### src/rtl/if_pkg.sv
// Shared instruction field layout, decoded-field bundle and stage states
// for the fetch/decode stream and the stages that consume its output.
package if_pkg;

  localparam int IMM_BIT = 25;
  localparam int OPC_HI  = 24;
  localparam int OPC_LO  = 21;
  localparam int SF_BIT  = 20;
  localparam int RN_HI   = 19;
  localparam int RN_LO   = 16;
  localparam int RD_HI   = 15;
  localparam int RD_LO   = 12;
  localparam int SR_HI   = 11;
  localparam int SR_LO   = 4;
  localparam int SI_HI   = 11;
  localparam int SI_LO   = 8;
  localparam int RM_HI   = 3;
  localparam int RM_LO   = 0;
  localparam int IMM_HI  = 7;
  localparam int IMM_LO  = 0;

  // sft_reg, sft_imm and imm deliberately overlap; execute picks one
  typedef struct packed {
    logic       imm_or_reg;
    logic [3:0] op_code;
    logic       set_flags;
    logic [3:0] op_reg1;
    logic [3:0] dest;
    logic [7:0] sft_reg;
    logic [3:0] sft_imm;
    logic [3:0] op_reg2;
    logic [7:0] imm;
  } decoded_t;

  typedef enum logic {IDLE, RUN} state_t;

endpackage

### src/rtl/instr_field_decode.sv
// Pure bit-slice decode of one instruction word into its operand fields.
module instr_field_decode
  import if_pkg::*;
#(
  parameter int WORD_W = 32
) (
  input  logic [WORD_W-1:0] word,
  output decoded_t          dec
);

  always_comb begin
    dec            = '0;
    dec.imm_or_reg = word[IMM_BIT];
    dec.op_code    = word[OPC_HI:OPC_LO];
    dec.set_flags  = word[SF_BIT];
    dec.op_reg1    = word[RN_HI:RN_LO];
    dec.dest       = word[RD_HI:RD_LO];
    dec.sft_reg    = word[SR_HI:SR_LO];
    dec.sft_imm    = word[SI_HI:SI_LO];
    dec.op_reg2    = word[RM_HI:RM_LO];
    dec.imm        = word[IMM_HI:IMM_LO];
  end

  // bits above the field map are reserved for wider encodings
  if (WORD_W > 26) begin : g_hi
    logic unused_hi;
    assign unused_hi = ^word[WORD_W-1:26];
  end

endmodule

### src/rtl/if_decode_stream.sv
// Fetch/decode stage: loadable imem, self-incrementing PC with redirect,
// decoded fields presented through a one-entry valid/ready register.
module if_decode_stream
  import if_pkg::*;
#(
  parameter int WORD_W = 32,
  parameter int DEPTH  = 16,
  parameter int CNT_W  = 16,
  localparam int PC_W  = $clog2(DEPTH)
) (
  input  logic              clk,
  input  logic              rst,
  input  logic              imem_we,
  input  logic [PC_W-1:0]   imem_waddr,
  input  logic [WORD_W-1:0] imem_wdata,
  input  logic              run,
  input  logic              redirect_valid,
  input  logic [PC_W-1:0]   redirect_pc,
  input  logic              out_ready,
  output logic              out_valid,
  output logic [PC_W-1:0]   out_pc,
  output logic              imm_or_reg,
  output logic [3:0]        op_code,
  output logic              set_flags,
  output logic [3:0]        op_reg1,
  output logic [3:0]        dest,
  output logic [7:0]        sft_reg,
  output logic [3:0]        sft_imm,
  output logic [3:0]        op_reg2,
  output logic [7:0]        imm,
  output logic              busy,
  output logic [CNT_W-1:0]  instr_count
);

  if (WORD_W < 26) begin : g_chk_w
    $error("WORD_W must be at least 26");
  end
  if (DEPTH < 2 || (DEPTH & (DEPTH - 1)) != 0) begin : g_chk_d
    $error("DEPTH must be a power of two and at least 2");
  end

  logic [WORD_W-1:0] mem [DEPTH];
  logic [PC_W-1:0]   pc;
  state_t            state;
  decoded_t          dec_next, fields;
  logic              fetch, accept;

  // no reset on the array: program survives a stage reset
  always_ff @(posedge clk) begin
    if (imem_we) mem[imem_waddr] <= imem_wdata;
  end

  instr_field_decode #(.WORD_W(WORD_W)) u_dec (
    .word (mem[pc]),
    .dec  (dec_next)
  );

  assign fetch  = (state == RUN) && run && !redirect_valid && (!out_valid || out_ready);
  assign accept = out_valid && out_ready && !redirect_valid;

  always_ff @(posedge clk) begin
    if (!rst) begin
      state       <= IDLE;
      pc          <= '0;
      out_valid   <= 1'b0;
      out_pc      <= '0;
      fields      <= '0;
      instr_count <= '0;
    end else begin
      case (state)
        IDLE: if (run)  state <= RUN;
        RUN:  if (!run) state <= IDLE;
        default:        state <= IDLE;
      endcase

      if (redirect_valid) begin
        pc        <= redirect_pc;
        out_valid <= 1'b0;
      end else if (fetch) begin
        fields    <= dec_next;
        out_pc    <= pc;
        out_valid <= 1'b1;
        pc        <= pc + PC_W'(1);
      end else if (out_ready && out_valid) begin
        out_valid <= 1'b0;
      end

      if (accept && (instr_count != '1)) instr_count <= instr_count + CNT_W'(1);
    end
  end

  assign busy       = (state == RUN);
  assign imm_or_reg = fields.imm_or_reg;
  assign op_code    = fields.op_code;
  assign set_flags  = fields.set_flags;
  assign op_reg1    = fields.op_reg1;
  assign dest       = fields.dest;
  assign sft_reg    = fields.sft_reg;
  assign sft_imm    = fields.sft_imm;
  assign op_reg2    = fields.op_reg2;
  assign imm        = fields.imm;

endmodule
### config.mk
export PLATFORM = ihp-sg13g2
export DESIGN_NAME = if_decode_stream
export DESIGN_NICKNAME = d
export VERILOG_FILES = /design/src/rtl/if_pkg.sv /design/src/rtl/instr_field_decode.sv /design/src/rtl/if_decode_stream.sv
export SDC_FILE = /design/constraint.sdc
export NUM_CORES = 1
export LEC_CHECK = 0
export BUFFER_PORTS_ARGS = -buffer_cell sg13g2_buf_2
export CORE_MARGIN = 22
export CORE_UTILIZATION = 55
export DETAILED_ROUTE_END_ITERATION = 10
export GPL_TIMING_DRIVEN = 0
export PLACE_DENSITY = 0.76
export SYNTH_ARGS = -nofsm -noshare
export SYNTH_HDL_FRONTEND = slang
export SYNTH_SLANG_ARGS = --single-unit
export TNS_END_PERCENT = 20
### constraint.sdc
create_clock -name clk -period 1.35 [get_ports clk]
set_input_delay 0.135 -clock clk [delete_from_list [all_inputs] [get_ports clk]]
set_output_delay 0.135 -clock clk [all_outputs]
set_load 0.05 [all_outputs]
# == Yosys cells after proc, flatten, opt, wreduce, memory -nomap -nowiden ==
# Memories as Yosys holds them, arrays and structs flattened. A register that Yosys moved wholly into a read port is not among the register bits.
# Cells that the tools add are included.
# classes
div,0
n_mux,9
n_eq_ne,1
order_cmp,0
mul,0
n_addsub,2
shifts,0
n_reduce_logical,13
n_bitwise,2
# ops
cell,n
"adder 16 x 1 -> 16 bit, second input constant",1
two-way mux 4 bit,4
"!= test 16 bit, second input constant",1
logical AND 1 bit,6
two-way mux 1 bit,5
"adder 4 x 1 -> 4 bit, second input constant",1
nonzero test 2 bit,2
logical NOT 1 bit,2
NOT 1 bit,2
AND reduction 2 bit,1
OR reduction 2 bit,1
logical OR 1 bit,1
# word_totals
n_memories,1
mem_bits_ro,0
latchBits,0
ramBits,512
in_bits,46
output_inout_bits,60
ff_bits,64
# mem_list
memory,words,width,read_ports,rd_ports_with_merged_regs,write_ports,line_no,text
mem,16,32,1,1,1,if_decode_stream.sv:42,logic [WORD_W-1:0] mem [DEPTH];

# == Longest topological paths before layout ==
# Gate-level depths: netlist of run 1.
# depth
depth_word,7
depth_mapped,9
ltp_nobuf,5

# == By module ==
# A second synthesis of run 1 with hierarchy kept.
# hier_totals
cells_unflattened,1829
hier_area_um2,48287.8
# modules_own_cells
module,seq_area_each_um2,n_inst,area_per_inst_um2,cells_per_inst
if_decode_stream,28413.5,1,48012.0,1791
instr_field_decode,0.0,1,275.8,38

# == Worst setup path before layout of run 1 ==
# Ideal clock, no wire load.
# synth_path
path_kind,reg2reg
start,register instr_count[0]
end,register instr_count[14]
n_path_buf,4
setup_slack_ns,0.028
arrival_ns,1.204
setup_time_ns,0.118
path_stages_with_launch,10
required_time_ns,1.232
path_cell_list,dfrbpq_1 > buf_8 > nand3_1 > buf_4 > nor3_2 > buf_8 > and2_2 > buf_8 > nand4_1 > and3_1
# synth_via
elab_chain_len,2
word_cells_on_any_way,3
cone_classes,add/sub: 1; eq/ne: 1; reduce/logical: 1
# synth_lines
element,line_no,text
"start, declared",if_decode_stream.sv:32,output logic [CNT_W-1:0] instr_count
"start signal, assigned",if_decode_stream.sv:88,if (accept && (instr_count != '1)) instr_count <= instr_count + CNT_W'(1);
"parallel branches: the longest is 2 deep, another holds adder 16 x 1 -> 16 bit",-,
# Parallel ways; which one is timed is not known.
# A chain may end at the register's enable or synchronous reset.

==> flow_metrics.env, run 1 <==
export IMPL_final_cells=2184
export IMPL_holdWs_ps=35.7
export IMPL_yosysMostFrequentCell="dfrbpq_1"
export IMPL_finalSetupViolCount=0
export IMPL_synth_distinct_cells=35
export IMPL_synth_seq_cells=472
export IMPL_cp_depth=7
export IMPL_largest_reg_flops=416
export IMPL_syn_area_mm2=0.0396
export IMPL_hold_violations=0
export IMPL_violations="fanout limit"
export IMPL_cts_tree="built"
export IMPL_ys_flop_type="dfrbpq_1"
export IMPL_reg2reg_to="op_code[1]"
export IMPL_endpoint_kind="flop"
export IMPL_synth_comb_area_leader="multiplexers"
export IMPL_placementRows=70
export IMPL_gr_usage_all_layers=0.112
export IMPL_clock_latency_ps=400
export IMPL_grt_max_degree=17
export IMPL_powerDensity_mw_per_mm2=829
export IMPL_synth_top_cell_by_area="dfrbpq_1"
export IMPL_maxSlewViolCount=0
export IMPL_clock_sinks=472
export IMPL_worst_setup_path_start_kind="flop"
export IMPL_viasPerCell=6.11
export IMPL_synth_xor_area_frac=0.00367
export IMPL_finClkSkew_ps=6.58
export IMPL_multiInputGateArea_mm2=0.0143
export IMPL_cts_made_buffers=76
export IMPL_rsz0062_at_grt="yes"
export IMPL_synthCells=1430
export IMPL_drc=0
export IMPL_area_sequential_mm2=0.0231
export IMPL_syn2layout_area_growth_pct=24.3
export IMPL_cp_common_cell="buf_4"
export IMPL_dp_hpwl_um=63500
export IMPL_fin_nets=2227
export IMPL_yosys_warnings=1
export IMPL_crit_arrival_ps=1580
export IMPL_critical_path_slowest_cell="mux4_1"
export IMPL_netlist_area_leader_share=0.584
export IMPL_die_area_mm2=0.0975
export IMPL_critPathMaxFanout=8
export IMPL_antenna_found_initial=0
export IMPL_cts_buffer_depth=3
export IMPL_ios=106
export IMPL_final_util=0.694
export IMPL_fp_dieH_um=312
export IMPL_n_tap_cell=0
export IMPL_hp_class="primary input to flop"
export IMPL_p_leak_nw=1780
export IMPL_gp_congestion=0.519
export IMPL_drtIter0Drc=625
export IMPL_synth_simple_area_share=0.0277
export IMPL_fill_cells=2876
export IMPL_cts_root_buf="buf_8"
export IMPL_required_ps=1630
export IMPL_wl_per_cell_um=38.6
export IMPL_crit_family="buffers and inverters"
export IMPL_drv_fanout=1
export IMPL_tightest_slew_ps=425
export IMPL_grt_pass1_vias=14300
export IMPL_dp_cells=2067
export IMPL_critical_path_max_stage_delay_ps=280
export IMPL_ff2ff_setup_slack_ps=50
export IMPL_synth_top_cells_by_count="472 x dfrbpq_1, 447 x mux2_1, 104 x mux4_1"
export IMPL_antenna_cells=0
export IMPL_synthTopCellsByArea="dfrbpq_1 58%, mux2_1 20%, mux4_1 10%"
export IMPL_die_w_um=312
export IMPL_htree_levels=4
export IMPL_core_area_mm2=0.0709
export IMPL_antenna_left=0
export IMPL_cp_endpoint="op_code[1]"
export IMPL_critPathBufInv=3
export IMPL_ys_seq_area_frac=0.584
export IMPL_grt_overflow_total=0
export IMPL_maxCapViolCount=0
export IMPL_ir_drop_v=0.0137
export IMPL_portBuffers=69
export IMPL_drive_gt1_frac=0.135
export IMPL_min_period_ps=1300
export IMPL_status="finished, violations left"
export IMPL_start_util=0.558
export IMPL_ff2ff_path_depth=7
export IMPL_num_vias=13300
export IMPL_muxShareOfSynthArea=0.305
export IMPL_drt_wl_total_um=84300
export IMPL_grt_first_pass_wirelength_um=121000
export IMPL_synth_compound_area_share=0.0236
export IMPL_finalCritPeriodShare=0.967
export IMPL_path_cells="buf_4 -> buf_2 -> buf_4 -> mux4_1 -> mux2_1 -> a22oi_1 -> o21ai_1"
export IMPL_syn_avg_cell_area_um2=27.7
export IMPL_timing_fmax_mhz=766
export IMPL_slew_headroom=0.830
export IMPL_cts_clk_slew_worst_paths_ps=20
export IMPL_detailedRoute_firstPassIterationCount=4
export IMPL_path_class="flop to flop"
==> how the worst min path moves through the flow <==
stage	start	cells after the start	slack, ps	endpoint
floorplan	run	1	220	busy
global placement	instr_count[10]	2	300	instr_count[10]
detailed placement	redirect_valid	4	300	out_valid
CTS	imem_wdata[15]	2	0.9	mem[2][15]
global route	imem_wdata[3]	2	2	mem[3][3]
finish	imem_wdata[3]	2	40	mem[14][3]
==> where the power goes <==
| part | internal [W] | switching, W |
|---|---|---|
| registers | 0.0226 | 0.00103 |
| logic | 0.00266 | 0.00154 |
| clock network | 0.00866 | 0.00430 |
==> worst reg2reg max path, stage by stage (launching register included) <==
cell and delay, ps:
dfrbpq_1 170, buf_4 100, buf_2 140, buf_4 220, mux4_1 280, mux2_1 130, a22oi_1 90, o21ai_1 50
==> final cells by class <==
cell class	count	share of cell area
sequential	472	0.470
timing repair buffer	202	0.0484
inverter	5	0.000664
multi-input combinational	777	0.290
buffer	175	0.0471
tie	472	0.0696
clock buffer	81	0.0742
==> through the flow <==
step / cell area [um2] / setup slack, ps / total power [W] / setup TNS [ps]
3_5_place_dp: 44300 / -661 / 0.0277 / -56710
5_1_grt: 49200 / -1.73 / 0.0418 / -1.73
3_3_place_gp: 43600 / -40.9 / 0.0274 / -40.9
2_1_floorplan: 43000 / 28.1 / 0.0266 / 0
4_1_cts: 48900 / -30.3 / 0.0407 / -114
6_report: 49200 / 45.1 / 0.0408 / 0
==> cell usage in the layout, fill, tap and decap left out, types with 7 or more instances in the layout <==
cell,netlist,final
dfrbpq_1,472,472
tiehi,1,472
mux2_1,447,447
buf_1,78,146
mux4_1,104,104
buf_2,30,93
buf_16,1,83
buf_8,35,72
a21oi_1,38,36
buf_4,31,33
o21ai_1,31,31
dlygate4sd3_1,0,31
nor2b_1,27,26
a22oi_1,26,26
nor2_1,25,25
and2_1,13,13
nand3_1,11,11
nand2_1,9,9
nand4_1,7,7
==> logic make-up (layout without fill, tap and decap cells) <==
kind of cell,after synthesis,in the layout
other,1,472
flip-flops,472,472
XOR/XNOR,10,10
AO/OA/AOI/OAI,97,97
buffers and inverters,180,463
multiplexers,551,551
AND/OR/NAND/NOR,119,119
==> routing by layer <==
| metal | GRT usage | up-vias | routed length (um) |
|---|---|---|---|
| Metal5 | 0 | - | 20 |
| Metal4 | 0.00206 | 4 | 1660 |
| Metal3 | 0.188 | 205 | 39300 |
| Metal2 | 0.265 | 6408 | 43300 |
| Metal1 | - | 6732 | - |
==> what timing repair did <==
action                     CTS  global route
resized for setup           85            33
cloned                       0             0
setup endpoints to repair   26            23
pin swaps                    0             4
setup buffers                2             3
hold endpoints to repair   100             0
hold buffers                31             0
Power figures use the tool's default switching activity.
==> run 2: changes to the inputs <==
--- a/config.mk
+++ b/config.mk
@@ -10,6 +10,7 @@
 export CORE_UTILIZATION = 55
 export DETAILED_ROUTE_END_ITERATION = 10
 export GPL_TIMING_DRIVEN = 0
+export MAX_ROUTING_LAYER = Metal4
 export PLACE_DENSITY = 0.76
 export SYNTH_ARGS = -nofsm -noshare
 export SYNTH_HDL_FRONTEND = slang
==> run 2 against run 1 <==
Net effect: largest cell class unchanged; maximum frequency shrank 0.82%; routed wire length barely moved; hold slack improved by 2.5 ps; clock skew hardly changed; first-iteration DRC count is 7.7% lower; via count hardly changed; core utilization hardly changed; critical path type unchanged; the run still ends with fanout limit unresolved.
==> flow_metrics.env, run 2 (same netlist as run 1, synthesis figures left out) <==
export IMPL_status="finished, violations left"
export IMPL_violations="fanout limit"
export IMPL_p_seq_frac=0.580
export IMPL_hold_violations=0
export IMPL_powerDensity_mw_per_mm2=830
export IMPL_antenna_left=0
export IMPL_clock_sinks=472
export IMPL_critPathMaxFanout=8
export IMPL_ir_drop_v=0.0137
export IMPL_pwr_share_clk=0.318
export IMPL_area_sequential_mm2=0.0231
export IMPL_path_class="flop to flop"
export IMPL_drtIter0Drc=577
export IMPL_grt_overflow_total=0
export IMPL_min_period_ps=1320
export IMPL_cts_buffer_depth=3
export IMPL_drc=0
export IMPL_finalSetupTns_ps=0
export IMPL_largest_reg_flops=416
export IMPL_swShare=0.168
export IMPL_clock_latency_ps=400
export IMPL_drt_wl_total_um=84300
export IMPL_tightest_slew_ps=419
export IMPL_placementRows=70
export IMPL_hold_end="mem[14][12]"
export IMPL_fin_nets=2227
export IMPL_ios=106
export IMPL_drv_fanout=1
export IMPL_slew_headroom=0.833
export IMPL_gr_usage_all_layers=0.155
export IMPL_wl_per_cell_um=38.6
export IMPL_die_w_um=312
export IMPL_reg2reg_to="op_code[1]"
export IMPL_crit_arrival_ps=1600
export IMPL_syn2layout_area_growth_pct=24.3
export IMPL_multiInputGateArea_mm2=0.0143
export IMPL_p_sw_w=0.00687
export IMPL_finClkSkew_ps=6.18
export IMPL_viasPerCell=6.11
export IMPL_rsz0062_at_grt="yes"
export IMPL_min_delay_start="imem_wdata[12]"
export IMPL_num_vias=13400
export IMPL_intPower_w=0.0339
export IMPL_ff2ff_path_depth=7
export IMPL_p_comb_frac=0.103
export IMPL_grt_max_degree=17
export IMPL_cts_tree="built"
export IMPL_maxCapViolCount=0
export IMPL_portBuffers=69
export IMPL_final_cells=2184
export IMPL_setup_ws_ps=34.3
export IMPL_fill_cells=2876
export IMPL_endpoint_kind="flop"
export IMPL_gp_congestion=0.642
export IMPL_worst_setup_path_start_kind="flop"
export IMPL_maxSlewViolCount=0
export IMPL_cts_root_buf="buf_8"
export IMPL_grt_first_pass_wirelength_um=122000
export IMPL_ff2ff_setup_slack_ps=30
export IMPL_fp_dieH_um=312
export IMPL_pre_cts_slack_ps=-661
export IMPL_timing_fmax_mhz=760
export IMPL_start_util=0.558
export IMPL_n_tap_cell=0
export IMPL_antenna_cells=0
export IMPL_drive_gt1_frac=0.135
export IMPL_hp_class="primary input to flop"
export IMPL_p_leak_nw=1780
export IMPL_finalSetupViolCount=0
export IMPL_finalCritPeriodShare=0.975
export IMPL_die_area_mm2=0.0975
export IMPL_antenna_found_initial=0
export IMPL_cts_made_buffers=76
export IMPL_required_ps=1630
export IMPL_dp_cells=2067
export IMPL_final_cell_mix="472 x dfrbpq_1, 472 x tiehi, 447 x mux2_1, 146 x buf_1, 104 x mux4_1"
export IMPL_core_area_mm2=0.0709
export IMPL_cts_clk_slew_worst_paths_ps=20
export IMPL_dp_hpwl_um=63500
export IMPL_detailedRoute_firstPassIterationCount=4
export IMPL_htree_levels=4
export IMPL_hold_depth=2
export IMPL_total_power_w=0.0408
export IMPL_grt_pass1_vias=14400
## run 2: cell count changes in the layout (fill, tap and decap cells not counted)
cell,previous run,this run
buf_4,33,36
buf_8,72,69
nor2b_1,26,27
nor2b_2,2,1
## run 2: how the worst max path moves through the flow
stage | slack (ps) | endpoint | start | cells past startpoint
finish | 30 | op_code[1] | flop | 7
floorplan | 30 | instr_count[14] | instr_count[0] | 9
detailed placement | -660 | op_reg2[2] | flop | 8
CTS | -30 | sft_reg[4] | flop | 8
global placement | -40 | sft_reg[4] | flop | 5
global route | -10 | sft_reg[4] | busy | 9
## run 2: layer usage
metal	up-vias	track usage	routed length, um	part of all wire
Metal5	-	-	0	0
Metal4	0	0.00206	1840	0.022
Metal1	6730	-	-	-
Metal2	6407	0.265	43200	0.51
Metal3	217	0.188	39200	0.47
## run 2: final cells by class
cell class                 instances  share of cell area
sequential                       472               0.470
multi-input combinational        777               0.290
clock buffer                      81              0.0743
tie                              472              0.0697
timing repair buffer             202              0.0480
buffer                           175              0.0470
inverter                           5            0.000664
## run 2: critical path, cell delays in order (launching register included)
cell and delay [ps]:
dfrbpq_1 170, buf_4 100, buf_2 140, buf_4 220, mux4_1 280, mux2_1 130, a22oi_1 90, o21ai_1 50
## run 2: metrics by stage
step	hold slack (ps)	area, um2	util
6_report	38.2	49200	0.694
5_1_grt	3.92	49200	0.694
4_1_cts	0.946	48900	0.690
3_5_place_dp	301	44300	0.625
3_3_place_gp	297	43600	0.615
2_1_floorplan	222	43000	-
## run 2: power by group through the flow
| stage | registers (W) | clock network (W) | logic, W |
|---|---|---|---|
| 2_1_floorplan | 0.0234 | 0 | 0.00318 |
| 3_3_place_gp | 0.0236 | 0 | 0.00373 |
| 3_5_place_dp | 0.0238 | 0 | 0.00394 |
| 4_1_cts | 0.0236 | 0.0130 | 0.00410 |
| 5_1_grt | 0.0238 | 0.0135 | 0.00448 |
| 6_report | 0.0237 | 0.0130 | 0.00419 |
## run 2: what timing repair did
item                       in CTS  in global routing
gates resized for setup        85                 29
setup buffers                   2                  3
hold buffers                   31                  0
hold endpoints to repair      100                  0
pin swaps                       0                  2
setup endpoints to repair      26                 23
